### src/rtl/fpu_issue_sched_if.sv
// rtl/fpu_issue_sched_if.sv - request, datapath and response signals between core, scheduler and FPU datapath
interface fpu_issue_sched_if;
    logic        req_valid;
    logic        req_ready;
    logic [3:0]  req_op;
    logic [31:0] req_x1;
    logic [31:0] req_x2;
    logic [3:0]  unit_op;
    logic [31:0] unit_x1;
    logic [31:0] unit_x2;
    logic        unit_start;
    logic [31:0] unit_result;
    logic        resp_valid;
    logic        resp_ready;
    logic [31:0] resp_result;
    logic        resp_err;
    logic        busy;

    modport master (
        output req_valid, req_op, req_x1, req_x2, unit_result, resp_ready,
        input  req_ready, unit_op, unit_x1, unit_x2, unit_start,
               resp_valid, resp_result, resp_err, busy
    );

    modport slave (
        input  req_valid, req_op, req_x1, req_x2, unit_result, resp_ready,
        output req_ready, unit_op, unit_x1, unit_x2, unit_start,
               resp_valid, resp_result, resp_err, busy
    );
endinterface

### src/rtl/fpu_issue_sched.sv
// rtl/fpu_issue_sched.sv - variable-latency FPU issue scheduler; FPU_SCHED_B2B_EN enables DONE->RUN back-to-back issue
module fpu_issue_sched #(
    parameter int LAT_ADD  = 2,
    parameter int LAT_MUL  = 2,
    parameter int LAT_DIV  = 8,
    parameter int LAT_SQRT = 8,
    parameter int CNT_W    = 4
) (
    input  logic             clk,
    input  logic             rstn,
    fpu_issue_sched_if.slave bus
);
    typedef enum logic [1:0] {
        IDLE = 2'd0,
        RUN  = 2'd1,
        DONE = 2'd2
    } state_t;

    state_t           state;
    state_t           state_nxt;
    logic [CNT_W-1:0] cnt;
    logic             req_ready_c;
    logic             accept;
    logic             retire;
    logic             capture;
    logic             unit_illegal;

    // Counter preload is latency minus one so the result is sampled on edge E(L).
    function automatic logic [CNT_W-1:0] lat_m1(input logic [3:0] op);
        logic [CNT_W-1:0] r;
        case (op)
            4'd0, 4'd1: r = CNT_W'(LAT_ADD - 1);
            4'd2:       r = CNT_W'(LAT_MUL - 1);
            4'd3:       r = CNT_W'(LAT_DIV - 1);
            4'd4:       r = CNT_W'(LAT_SQRT - 1);
            default:    r = '0;
        endcase
        return r;
    endfunction

    always_ff @(posedge clk) begin
        if (!rstn) begin
            state <= IDLE;
        end else begin
            state <= state_nxt;
        end
    end

    always_comb begin
        state_nxt = state;
        case (state)
            IDLE: if (accept) state_nxt = RUN;
            RUN:  if (cnt == '0) state_nxt = DONE;
            DONE: if (retire) state_nxt = accept ? RUN : IDLE;
            default: state_nxt = IDLE;
        endcase
    end

    always_comb begin
        req_ready_c = 1'b0;
        case (state)
            IDLE: req_ready_c = 1'b1;
`ifdef FPU_SCHED_B2B_EN
            DONE: req_ready_c = bus.resp_ready;
`else
            DONE: req_ready_c = 1'b0;
`endif
            default: req_ready_c = 1'b0;
        endcase
    end

    // req_ready is gated by rstn so nothing is offered while reset is asserted.
    assign bus.req_ready = rstn & req_ready_c;
    assign accept        = bus.req_ready & bus.req_valid;
    assign retire        = (state == DONE) & bus.resp_ready;
    assign capture       = (state == RUN) & (cnt == '0);
    assign unit_illegal  = (bus.unit_op[3:1] == 3'b111);
    assign bus.busy      = (state != IDLE);

    always_ff @(posedge clk) begin
        if (!rstn) begin
            cnt             <= '0;
            bus.unit_op     <= '0;
            bus.unit_x1     <= '0;
            bus.unit_x2     <= '0;
            bus.unit_start  <= 1'b0;
            bus.resp_valid  <= 1'b0;
            bus.resp_result <= '0;
            bus.resp_err    <= 1'b0;
        end else begin
            bus.unit_start <= accept;
            if (accept) begin
                bus.unit_op <= bus.req_op;
                bus.unit_x1 <= bus.req_x1;
                bus.unit_x2 <= bus.req_x2;
                cnt         <= lat_m1(bus.req_op);
            end else if ((state == RUN) && (cnt != '0)) begin
                cnt <= cnt - 1'b1;
            end
            if (capture) begin
                bus.resp_valid  <= 1'b1;
                bus.resp_result <= unit_illegal ? 32'd0 : bus.unit_result;
                bus.resp_err    <= unit_illegal;
            end else if (retire) begin
                bus.resp_valid <= 1'b0;
            end
        end
    end
endmodule

### src/flat_wrapper.sv
// flat-port wrapper written by rule: the top's interface ports become plain ports
module fpu_issue_sched_flat 
#(
    parameter int LAT_ADD  = 2,
    parameter int LAT_MUL  = 2,
    parameter int LAT_DIV  = 8,
    parameter int LAT_SQRT = 8,
    parameter int CNT_W    = 4
)
  (clk, rstn, bus_req_valid, bus_req_op, bus_req_x1, bus_req_x2, bus_unit_result, bus_resp_ready, bus_req_ready, bus_unit_op, bus_unit_x1, bus_unit_x2, bus_unit_start, bus_resp_valid, bus_resp_result, bus_resp_err, bus_busy);
  fpu_issue_sched_if bus_i ();
  input  logic clk;
  input  logic rstn;
  input wire logic [$bits(bus_i.req_valid)-1:0] bus_req_valid;
  input wire logic [$bits(bus_i.req_op)-1:0] bus_req_op;
  input wire logic [$bits(bus_i.req_x1)-1:0] bus_req_x1;
  input wire logic [$bits(bus_i.req_x2)-1:0] bus_req_x2;
  input wire logic [$bits(bus_i.unit_result)-1:0] bus_unit_result;
  input wire logic [$bits(bus_i.resp_ready)-1:0] bus_resp_ready;
  output wire logic [$bits(bus_i.req_ready)-1:0] bus_req_ready;
  output wire logic [$bits(bus_i.unit_op)-1:0] bus_unit_op;
  output wire logic [$bits(bus_i.unit_x1)-1:0] bus_unit_x1;
  output wire logic [$bits(bus_i.unit_x2)-1:0] bus_unit_x2;
  output wire logic [$bits(bus_i.unit_start)-1:0] bus_unit_start;
  output wire logic [$bits(bus_i.resp_valid)-1:0] bus_resp_valid;
  output wire logic [$bits(bus_i.resp_result)-1:0] bus_resp_result;
  output wire logic [$bits(bus_i.resp_err)-1:0] bus_resp_err;
  output wire logic [$bits(bus_i.busy)-1:0] bus_busy;
  assign bus_i.req_valid = bus_req_valid;
  assign bus_i.req_op = bus_req_op;
  assign bus_i.req_x1 = bus_req_x1;
  assign bus_i.req_x2 = bus_req_x2;
  assign bus_i.unit_result = bus_unit_result;
  assign bus_i.resp_ready = bus_resp_ready;
  assign bus_req_ready = bus_i.req_ready;
  assign bus_unit_op = bus_i.unit_op;
  assign bus_unit_x1 = bus_i.unit_x1;
  assign bus_unit_x2 = bus_i.unit_x2;
  assign bus_unit_start = bus_i.unit_start;
  assign bus_resp_valid = bus_i.resp_valid;
  assign bus_resp_result = bus_i.resp_result;
  assign bus_resp_err = bus_i.resp_err;
  assign bus_busy = bus_i.busy;
  fpu_issue_sched #(.LAT_ADD(LAT_ADD), .LAT_MUL(LAT_MUL), .LAT_DIV(LAT_DIV), .LAT_SQRT(LAT_SQRT), .CNT_W(CNT_W)) u_core (.clk(clk), .rstn(rstn), .bus(bus_i));
endmodule
### config.mk
export PLATFORM = asap7
export DESIGN_NAME = fpu_issue_sched_flat
export DESIGN_NICKNAME = d
export VERILOG_FILES = /design/src/rtl/fpu_issue_sched_if.sv /design/src/rtl/fpu_issue_sched.sv /design/src/flat_wrapper.sv
export SDC_FILE = /design/constraint.sdc
export NUM_CORES = 1
export LEC_CHECK = 0
export BUFFER_PORTS_ARGS = -buffer_cell BUFx2_ASAP7_75t_R
export CORE_MARGIN = 1
export CORE_UTILIZATION = 38
export CORNER = TC
export CTS_BUF_LIST = BUFx8_ASAP7_75t_R BUFx16f_ASAP7_75t_R
export DETAILED_ROUTE_END_ITERATION = 8
export GPL_ROUTABILITY_DRIVEN = 0
export PLACE_DENSITY = 0.71
export SETUP_SLACK_MARGIN = 40.0
export SYNTH_ARGS = -nofsm -noshare
export SYNTH_HDL_FRONTEND = slang
export SYNTH_SLANG_ARGS = --single-unit
### constraint.sdc
# times in ps, capacitances in fF
create_clock -name clk -period 505 [get_ports clk]
set_input_delay 0 -clock clk [delete_from_list [all_inputs] [get_ports clk]]
set_output_delay 0 -clock clk [all_outputs]
set_load 0.5 [all_outputs]
Word-level counts from Yosys, hierarchy flattened. Cells that the tools add are included.

Bitwise logic cells: 4. $mul: 0. $add $sub $neg: 1. Equal/unequal tests: 10. Mux-type cells: 12. Divide/modulo/power cells: 0. Magnitude comparators: 0. Shift-type cells: 0. Reductions and logical operators: 11.

Operators with widths (count): 2-to-1 mux 32 bit (1); == test 4 x 2 -> 1 bit, second input constant (2); logical NOT 4 bit (2); 2-to-1 mux 4 bit (2); 2-to-1 mux 2 bit (3); one-hot mux 2 bit (3 select lines) (1); one-hot mux 3 bit (2 select lines) (1); nonzero test 2 bit (3); AND 1 bit (4); == test 4 x 1 -> 1 bit, second input constant (1); == test 4 x 3 -> 1 bit, second input constant (1); 2-to-1 mux 1 bit (4); != test 2 x 1 -> 1 bit, second input constant (2); nonzero test 4 bit (1); subtractor 4 x 1 -> 4 bit, second input constant (1); == test 3 bit, second input constant (1); AND reduction 3 bit (1); OR reduction 3 bit (1); == test 2 x 1 -> 1 bit, second input constant (1); == test 2 bit, second input constant (1); logical NOT 2 bit (1); != test 2 bit, second input constant (1); OR reduction 2 bit (1); logical AND 1 bit (1).

Word-level logic and storage cells: 47. Memory bits (writable): 0. Input bits: 104. Memories: 0. ROM bits: 0. Output and inout port bits: 105. Bits in latches: 0. Flip-flop bits (word level): 109.

Longest topological paths before layout. Gate-level depths: netlist (run 1).

Word-level depth: 7. Mapped depth: 8. Mapped depth without buffers: 6.

Worst setup path before layout (run 1). OpenSTA, ideal clock, no wires.

Kind: reg-to-reg. Start point: reg u_core.cnt[2]. End point: reg, netlist name u_core.bus.resp_result[22]. Stages on the path, launching flop included: 6. Library setup time: 18.0 ps. Data required time: 487.0 ps. Clock period less this slack: 238.1 ps. Path slack: 266.9 ps. Buffers on the path: 1. Arrival: 220.2 ps. Cells stage by stage: DFFHQNx1 > AND4x2 > AND3x4 > BUFx3 > AND3x1 > OA21x2.

Word-level cells in the longest chain between the ends: 2.

Ends and longest elaborated chain: start, declared (line fpu_issue_sched.sv:21) `logic [CNT_W-1:0] cnt;`; start signal, assigned (line fpu_issue_sched.sv:96) `cnt <= lat_m1(bus.req_op);`; start signal, assigned (line fpu_issue_sched.sv:98) `cnt <= cnt - 1'b1;`; logical NOT 4 bit (line fpu_issue_sched.sv:76) `assign capture = (state == RUN) & (cnt == '0);`; AND 1 bit (line fpu_issue_sched.sv:76).

Every way passes these cells. A chain may end at the register's enable or synchronous reset.

Worst setup path in the final report (run 1).
Start point: reg u_core.state[1]. End point: reg, netlist name u_core.bus.unit_x1[20].

Word-level cells in the longest chain between the ends: 4.

Ends and longest elaborated chain: start, declared (line fpu_issue_sched.sv:19) `state_t state;`; start signal, assigned (line fpu_issue_sched.sv:45) `state <= state_nxt;`; logical NOT 2 bit (line fpu_issue_sched.sv:61) `case (state)`; 2-to-1 mux 1 bit (line fpu_issue_sched.sv:61); AND 1 bit (line fpu_issue_sched.sv:73) `assign bus.req_ready = rstn & req_ready_c;`; AND 1 bit (line fpu_issue_sched.sv:74) `assign accept = bus.req_ready & bus.req_valid;`.

Every way passes these cells.

==> summary.txt, run 1 <==
Status
  • Status: finished clean

Cells and area
  • Storage cell area: 31.8 um^2
  • Antenna cell count: 0
  • Share of post-route cells with drive strength above 1: 0.544
  • P&R area growth vs syn: 55.8%
  • Multi-input logic area: 24.6 um^2
  • # nets final: 1083
  • Fill cell count: 795

CTS
  • Post-cts resize count: 0
  • CTS tree: built
  • Clock sinks: 109
  • Post-CTS setup buffer count: 0
  • Post-CTS Hold Buffers: 165
  • Total CTS buffers: 9
  • H-tree Lvls: 3
  • Clock Tree Root: BUFx8
  • CTS max path bufs: 2
  • Worst-path clk slew: 20 ps
  • Latest clock arrival within the worst-skew pair: 56 ps

Detailed routing
  • DRT iter0 DRCs: about 210
  • Drt wl/cell: about 1.7 um
  • Total number of vias: about 6400
  • Antenna-violating nets left: 0
  • Drt first pass iters: 4
  • Routed vias/inst: 5.95
  • Final routed DRC violation total: 0
  • DRT Wirelength: 1810 um

Power and ir drop
  • Pwr Total: approximately 0.0006 W
  • PwrDens: between 5000 and 6000 nW/um^2
  • Leak pwr: 97.7 nW
  • Worst VDD drop: between 1.5 and 2 mV

Setup path
  • Worst setup EP type: register
  • Required time worst endpoint: 549 ps
  • CP Class: register to register
  • Max FO, Critical Path: 71
  • CP startpoint kind: register
  • Crit path DAT: 369 ps

Floorplanning
  • Initial Util: 0.386
  • Die height: about 15 um
  • Die Width: roughly 15 um
  • Core ar.: 169 um^2
  • Die ar.: ~230 um^2
  • # rows: 48
  • I/O pins: 209

Synthesis
  • Sequential share of the synthesized area: 0.488
  • Most common cell in the netlist: INVx1
  • Post-synthesis cell type count: 25
  • Post-synth top cells: 112 x INVx1, 109 x DFFHQNx1, 105 x AND3x1
  • Post-Syn Instances: 529
  • Synth Cell Area: ~65 um^2
  • Top_reg_cell synth: DFFHQNx1
  • Area contributors post-synth: DFFHQNx1 49%, AND3x1 14%, AO21x1 9.5%
  • Synth Area per Inst: 0.123 um^2
  • FFs w/ async S/R, synth: 0
  • FF+latch count, synth: 109
  • Ys Warns: 1
  • Post-synth top area share: 0.488
  • Post-synth top area cell: DFFHQNx1
  • Synthesized Nets: roughly 630

Placed design
  • Detailed placer's ending HPWL: approximately 1100 um
  • Place WS: between 150 and 200 ps
  • IO buf count: 208

Timing
  • Tmin final: 325 ps
  • Slew @ Worst Pin: 249 ps
  • RSZ-0062 raised after global routing: no
  • Min Hold Slack: 2.41 ps
  • Setup-failing EPs final: 0
  • Setup Skew: approximately 3.6 ps
  • Setup WS post-layout: 180 ps
  • Worst slew margin: 0.223
  • Pins over their slew limit: 0
  • Setup TNS: 0 ps
  • Fmax: 3080 MHz
  • Fin crit share: 0.643
  • Hold Vio Cnt, Final: 0

GRT
  • Overall Global Routing Usage: 0.0891
  • First-pass GRT wire length: 2660 um
  • Vias in the first global route: 5865
  • Pin count of the biggest net entering global routing: 80
  • GRT Residual Overflow: 0

Hold path
  • Hold Path Class: primary input to register

Run
  • Maxcap violations: 0
## worst paths after layout
kind / from / end / slack, ps / cells after the start
setup / recovery: u_core.state[1] / u_core.bus.unit_x1[20] / 180 / 6
setup reg to reg: u_core.state[1] / u_core.bus.unit_x1[20] / 180 / 6
hold reg to reg: u_core.cnt[2] / u_core.cnt[3] / 64 / 1
hold / removal: bus_req_op[1] / u_core.bus.unit_op[1] / 2 / 4
## per-layer routing
metal  vias to the layer above  GRT usage  wire length, um
M1                        2577          -                -
M2                        3245      0.184              614
M3                         486      0.170              878
M4                         120     0.0426              220
M5                           0     0.0413               96
M6                           0          0                0
M7                           -          0                0
## cell type report
| cell class | instances | share of cell area |
|---|---|---|
| Clock buffer | 12 | 0.0236 |
| Tap cell | 96 | 0.0276 |
| Timing Repair Buffer | 476 | 0.342 |
| Multi-Input combinational cell | 269 | 0.242 |
| Sequential cell | 109 | 0.313 |
| Clock inverter | 4 | 0.00201 |
| Inverter | 114 | 0.0497 |
## through the flow
stage,cell area (um^2),cells,utilization
after floorplan,65.1,529,-
after global placement,79.5,798,0.472
after detailed placement,79.5,798,0.472
after CTS,94.2,979,0.558
after global routing,102,1080,0.602
final,102,1080,0.602
## cells in the final DEF, fill, tap and decap left out
master,count
AND2x2,3
AO21x1,71
BUFx2,474
AOI21x1,1
AND4x2,1
INVx4,1
INVx1,115
OAI22x1,1
OA211x2,3
NAND2x2,1
INVx3,1
AND4x1,2
DFFHQNx1,109
AND3x4,1
OA21x2,35
NOR2x1,33
OAI21x1,1
NAND2x1,2
INVx2,1
BUFx8,10
BUFx16f,2
BUFx3,2
AND3x1,105
AOI211x1,1
OR3x1,8
## power breakdown
part	total (W)	leakage, nW	internal, W	switching, W
registers	0.000288	24.4	0.000280	0.00000756
clock network	0.000182	3.56	0.0000961	0.0000854
logic	0.000134	69.8	0.0000790	0.0000545
## worst max-delay path, stage by stage, from the launching register on
cell and delay (ps):
DFFHQNx1 78, NAND2x2 24, OR3x1 30, BUFx3 84, AND3x1 42, AO21x1 18
BUFx2 19
## registers in the layout (all words and copies together), names as in the netlist
signal / count
u_core.bus.resp_result: 32
u_core.bus.unit_op: 4
u_core.cnt: 4
u_core.bus.resp_valid: 1
u_core.bus.unit_x1: 32
u_core.state: 2
u_core.bus.resp_err: 1
u_core.bus.unit_start: 1
u_core.bus.unit_x2: 32
## cells by family (layout without fill, tap and decap cells)
group / Yosys count / after routing / share of synthesized area
DFF: 109 / 109 / 0.488
buffers and inverters: 151 / 606 / 0.135
AOI/OAI and AO/OA: 113 / 113 / 0.164
and+or+nand+nor: 156 / 156 / 0.213
(Power assumes the default switching activity.)
==> run 2, diff against run 1 <==
==> constraint.sdc (replaced) <==
# times in ps, capacitances in fF
create_clock -name clk -period 310 [get_ports clk]
set_input_delay 0 -clock clk [delete_from_list [all_inputs] [get_ports clk]]
set_output_delay 0 -clock clk [all_outputs]
set_load 0.5 [all_outputs]
==> run 2 against run 1 <==
Power up 62%. Die area stayed put. Sequential cell count unchanged. Clock skew is 0.41 ps lower. Core utilization rose by 0.95 points. Setup slack lost 130 ps. Sequential power increased by 62%. Highest routed layer unchanged. Final area increased by 1.6%. Largest power group unchanged.
==> summary.txt, run 2 (synthesis results as in run 1) <==
Status
  • Status: finished clean

GRT
  • Overall Global Routing Usage: 0.0895 (+0.000382)
  • Pin count of the biggest net entering global routing: 109 (+36%)
  • First-pass GRT wire length: 2660 um (about the same)
  • Vias in the first global route: 5809 (-0.95%)
  • GRT Residual Overflow: 0 (unchanged)

CTS
  • Total CTS buffers: 9 (unchanged)
  • Post-CTS setup buffer count: 0 (unchanged)
  • Latest clock arrival within the worst-skew pair: 55 ps (about the same)
  • H-tree Lvls: 3 (unchanged)
  • Worst-path clk slew: 20 ps (about the same)
  • CTS max path bufs: 2 (unchanged)
  • Clock sinks: 109 (unchanged)
  • CTS tree: built
  • Clock Tree Root: BUFx8

Hold path
  • Worst Hold Launch: bus_req_op[2]
  • Hold Path Class: primary input to register

Detailed routing
  • Drt wl/cell: 1.70 um (+1.3%)
  • Routed vias/inst: 5.91 (-0.74%)
  • Antenna-violating nets left: 0 (unchanged)
  • M4 WL: 219 um (-0.45%)
  • DRT iter0 DRCs: 194 (-6.7%)
  • Drt first pass iters: 4 (unchanged)
  • DRT Wirelength: 1850 um (+2.5%)
  • M3 WL: 919 um (+4.7%)
  • Routed length on M2: 633 um (+3.1%)
  • Total number of vias: 6457 (+0.45%)
  • Final routed DRC violation total: 0 (unchanged)

Power and ir drop
  • Worst VDD drop: 3.31 mV (+69%)
  • Sequential fraction of design power: 0.478 (about the same)
  • PwrDens: 9500 nW/um^2 (+60%)
  • Pwr Total: 0.000979 W (+62%)
  • Clock power frac: 0.292 (-0.009)
  • Combinational power share: 0.230 (+0.008)
  • Switching Power: 0.000243 W (+64%)
  • Int Power: 0.000737 W (+62%)
  • Sw frac: 0.248 (+0.00310)
  • Leak pwr: 101 nW (+3.3%)

Cells and area
  • Antenna cell count: 0 (unchanged)
  • P&R area growth vs syn: 58.3%
  • Most frequent cells in the layout: 477 x BUFx2, 114 x INVx1, 108 x DFFHQNx1, 105 x AND3x1, 71 x AO21x1
  • # nets final: 1096 (+1.2%)
  • Commonest non-fill, non-tap cell in the layout: BUFx2
  • Post-Layout Cell Count: 1093 (+1.2%)
  • Fin area: 103 um^2 (+1.6%)
  • Biggest registers after layout: u_core.bus.resp_result x32, u_core.bus.unit_x1 x32, u_core.bus.unit_x2 x32
  • Share of post-route cells with drive strength above 1: 0.553 (+0.00896)

Timing
  • Setup-failing EPs final: 0 (unchanged)
  • Fin crit share: 0.841 (+0.198)
  • Hold Vio Cnt, Final: 0 (unchanged)
  • Min Hold Slack: 2.92 ps (+0.507 ps)
  • Setup Skew: 3.23 ps (-0.412 ps)
  • Setup TNS: 0 ps (unchanged)
  • Fmax: 3840 MHz (+25%)
  • Slew @ Worst Pin: 174 ps (-74.5 ps)
  • Pins over their slew limit: 0 (unchanged)
  • Worst slew margin: 0.456 (+0.233)
  • Tmin final: 261 ps (-63.9 ps)
  • RSZ-0062 raised after global routing: no

Setup path
  • CP startpoint kind: register
  • R2R Setup Slk: 49 ps (-131 ps)
  • Worst r2r dst: u_core.bus.resp_result[9]
  • Worst setup path endpoint: u_core.bus.resp_result[9]
  • Worst setup path start: u_core.cnt[2]
  • Required time worst endpoint: 354 ps (-196 ps)
  • Worst r2r src: u_core.cnt[2]
  • Crit path DAT: 304 ps (-65 ps)
  • CP Class: register to register
  • Worst r2r path cells: 5 (-1)
  • Worst setup EP type: register
  • Max FO, Critical Path: 19 (-73%)

Floorplanning
  • Initial Util: 0.386 (unchanged)
  • Core ar.: 169 um^2 (unchanged)
  • Die ar.: 228 um^2 (unchanged)
  • I/O pins: 209 (unchanged)
  • # rows: 48 (unchanged)
  • Die Width: 15.1 um (unchanged)
  • Die height: 15.1 um (unchanged)

Placed design
  • DP Cell Count: 806 (+1.0%)
  • Detailed placer's ending HPWL: 1080 um (+2.8%)
  • IO buf count: 208 (unchanged)
  • Post-DP Area: 80.7 um^2 (+1.5%)

Run
  • Maxcap violations: 0 (unchanged)
==> run 2: what timing repair did <==
item / in CTS / in global routing
endpoints found under the hold margin: 104 / 49
hold buffers: 165 / 104
resized for setup: 0 / 9
setup endpoints to repair: 0 / 54
==> run 2: area by class of cell <==
cell class,count,area (um^2)
clock buffers,12,2.25
clock inverters,4,0.233
fillers,783,65.5
inverters,114,5.06
multi-input cells,269,24.6
flip-flops and latches,109,31.8
well taps,96,2.80
repair buffers,488,36.3
repair inverters,1,0.0583
==> run 2: how the worst min path moves through the flow <==
stage | endpoint | cells after the start
final | u_core.bus.unit_op[2] | 4
after CTS | u_core.bus.unit_x2[13] | 2
after global placement | u_core.bus.unit_x2[7] | 2
after detailed placement | u_core.bus.unit_x1[28] | 2
after floorplan | u_core.bus.unit_op[0] | 1
after global routing | u_core.bus.unit_op[1] | 4
==> run 2: power by group through the flow <==
stage | Combinational, W | Clock, W | Sequential (W)
after floorplan | 0.0000980 | 0 | 0.000483
after global placement | 0.000153 | 0 | 0.000484
after detailed placement | 0.000154 | 0 | 0.000484
after CTS | 0.000196 | 0.000287 | 0.000469
after global routing | 0.000235 | 0.000298 | 0.000469
final | 0.000225 | 0.000286 | 0.000468
==> run 2: stage by stage <==
step	utilization	worst slack [ps]
after floorplan	-	71.9
after global placement	0.478	52.5
after detailed placement	0.478	48.8
after CTS	0.564	44.3
after global routing	0.611	44.4
final	0.611	49.4
==> run 2: critical path: stages (launching register included) <==
cell	delay (ps)
DFFHQNx1	71
AND4x2	50
AND3x4	41
BUFx6f	31
AND3x1	29
OA21x2	21
==> run 2: layer usage <==
metal  vias up  global-route usage  part of all wire
M1        2603                   -                 -
M2        3287               0.180              0.34
M3         455               0.177              0.50
M4         112              0.0444              0.12
M5           0              0.0359             0.044
M6           0                   0                 0
M7           -                   0                 0
==> run 3, diff against run 2 <==
==> constraint.sdc (replaced) <==
# times in ps, capacitances in fF
create_clock -name clk -period 260 [get_ports clk]
set_input_delay 0 -clock clk [delete_from_list [all_inputs] [get_ports clk]]
set_output_delay 0 -clock clk [all_outputs]
set_load 0.5 [all_outputs]
==> run 3 against run 2 <==
Final cell count up 1.3%. Final area grew 2.0%. First-iteration DRC count shrank 11%. Largest cell class unchanged. Power rose by 21%. Clock skew rose by 0.55 ps. Core utilization is 1.2 points higher. Worst hold slack got worse by 1.1 ps. Combinational power rose by 21%. Maximum frequency increased by 11%.
==> summary.txt, run 3 (synthesis results as in run 1) <==
Status
  • Status: finished clean

Setup path
  • Crit path DAT: 287 ps (-18 ps)
  • CP startpoint kind: register
  • Worst setup path start: u_core.state[0]
  • Worst r2r dst: u_core.bus.unit_x1[0]
  • CP Class: register to register
  • Worst setup path endpoint: u_core.bus.unit_x1[0]
  • Worst setup EP type: register
  • R2R Setup Slk: 25 ps (-25 ps)
  • Max FO, Critical Path: 31 (+12)
  • Required time worst endpoint: 312 ps (-42 ps)
  • Worst r2r src: u_core.state[0]
  • Worst r2r path cells: 5 (unchanged)

Cells and area
  • Most frequent cells in the layout: 478 x BUFx2, 113 x INVx1, 108 x DFFHQNx1, 105 x AND3x1, 71 x AO21x1
  • Commonest non-fill, non-tap cell in the layout: BUFx2
  • # nets final: 1110 (+1.3%)
  • Biggest registers after layout: u_core.bus.resp_result x32, u_core.bus.unit_x1 x32, u_core.bus.unit_x2 x32
  • Fin area: 105 um^2 (+2.0%)
  • P&R area growth vs syn: 61.5%
  • Share of post-route cells with drive strength above 1: 0.560 (+0.00718)
  • Final core utilization: 0.624 (+0.0123)
  • Antenna cell count: 0 (unchanged)

Detailed routing
  • DRT iter0 DRCs: 173 (-11%)
  • Final routed DRC violation total: 0 (unchanged)
  • Routed vias/inst: 5.96 (+0.89%)
  • DRT Wirelength: 1950 um (+5.2%)
  • Drt wl/cell: 1.76 um (+3.9%)
  • Total number of vias: 6598 (+2.2%)
  • Antenna-violating nets left: 0 (unchanged)
  • Drt first pass iters: 4 (unchanged)

Power and ir drop
  • Leak pwr: 104 nW (+2.5%)
  • Worst VDD drop: 4.63 mV (+40%)
  • PwrDens: 11200 nW/um^2 (+18%)

Timing
  • Min Hold Slack: 1.83 ps (-1.09 ps)
  • Pins over their slew limit: 0 (unchanged)
  • Setup-failing EPs final: 0 (unchanged)
  • Tmin final: 235 ps (-25.4 ps)
  • Worst slew margin: 0.494 (+0.0386)
  • Slew @ Worst Pin: 162 ps (-12.3 ps)
  • Hold Vio Cnt, Final: 0 (unchanged)
  • Fmax: 4250 MHz (+11%)
  • RSZ-0062 raised after global routing: yes
  • Setup TNS: 0 ps (unchanged)
  • Setup Skew: 3.78 ps (+0.550 ps)
  • Fin crit share: 0.905 (+0.0639)

GRT
  • Overall Global Routing Usage: 0.0927 (+0.00329)
  • First-pass GRT wire length: 2780 um (+4.4%)
  • Pin count of the biggest net entering global routing: 56 (-49%)
  • GRT Residual Overflow: 0 (unchanged)
  • Vias in the first global route: 6089 (+4.8%)

Placed design
  • Detailed placer's ending HPWL: 1140 um (+6.0%)
  • Post-DP Area: 81.6 um^2 (+1.1%)
  • IO buf count: 208 (unchanged)

Floorplanning
  • Die Width: 15.1 um (unchanged)
  • # rows: 48 (unchanged)
  • I/O pins: 209 (unchanged)
  • Die height: 15.1 um (unchanged)
  • Core ar.: 169 um^2 (unchanged)
  • Initial Util: 0.386 (unchanged)
  • Die ar.: 228 um^2 (unchanged)

CTS
  • Latest clock arrival within the worst-skew pair: 56 ps (about the same)
  • H-tree Lvls: 3 (unchanged)
  • CTS tree: built
  • Worst-path clk slew: 21 ps (about the same)
  • Clock sinks: 109 (unchanged)
  • Total CTS buffers: 9 (unchanged)
  • CTS max path bufs: 2 (unchanged)
  • Clock Tree Root: BUFx8

Run
  • Maxcap violations: 0 (unchanged)

Hold path
  • Hold Path Class: primary input to register
-- run 3: how the worst min path moves through the flow --
stage | start | end | cells after the start
3_3_place_gp | bus_req_x1[30] | u_core.bus.unit_x1[30] | 2
6_report | bus_req_op[1] | u_core.bus.unit_op[1] | 4
5_1_grt | bus_req_op[1] | u_core.bus.unit_op[1] | 4
4_1_cts | bus_unit_result[30] | u_core.bus.resp_result[30] | 3
2_1_floorplan | bus_req_op[0] | u_core.bus.unit_op[0] | 1
3_5_place_dp | bus_req_x1[21] | u_core.bus.unit_x1[21] | 2
-- run 3: layout make-up --
cell class | instances | area [um^2]
clock inverter | 5 | 0.350
tap | 96 | 2.80
clock buffer | 11 | 2.22
timing repair buffer | 503 | 38.4
sequential | 109 | 31.8
multi-input combinational | 269 | 24.6
inverter | 114 | 5.07
fill | 730 | 63.5
-- run 3: per-layer routing --
layer	track usage	wire length (um)	vias up	part of all wire
M1	-	-	2631	-
M2	0.187	632	3306	0.32
M4	0.0513	272	120	0.14
M7	0	0	-	0
M6	0	0	2	0
M5	0.0342	96	2	0.049
M3	0.182	949	537	0.49
-- run 3: repair_timing --
item                                    CTS  global route
setup buffers                             2             2
endpoints found under the setup margin  104           105
gates cloned                              2             0
endpoints found under the hold margin   104            84
gates resized for setup                  14             4
pin swaps                                 6             4
hold buffers                            169           101
-- run 3: critical path, cell delays in order, from the launching register on --
cell      delay (ps)
DFFHQNx1          70
NAND2x2           13
OR3x2             53
BUFx12f           29
AND3x1            28
AO21x1            23
-- run 3: report_power, final --
group          total (W)  switching, W  internal (W)
clock           0.000353      0.000175      0.000178
sequential      0.000558     0.0000140      0.000544
combinational   0.000272      0.000111      0.000161
total            0.00118      0.000300      0.000882
-- run 3: through the flow --
stage,cells,power (W),setup WS [ps]
2_1_floorplan,529,0.000695,22.4
3_3_place_gp,815,0.000764,17.1
3_5_place_dp,815,0.000766,10.2
4_1_cts,1004,0.00115,32.6
5_1_grt,1107,0.00121,23.3
6_report,1107,0.00118,24.8
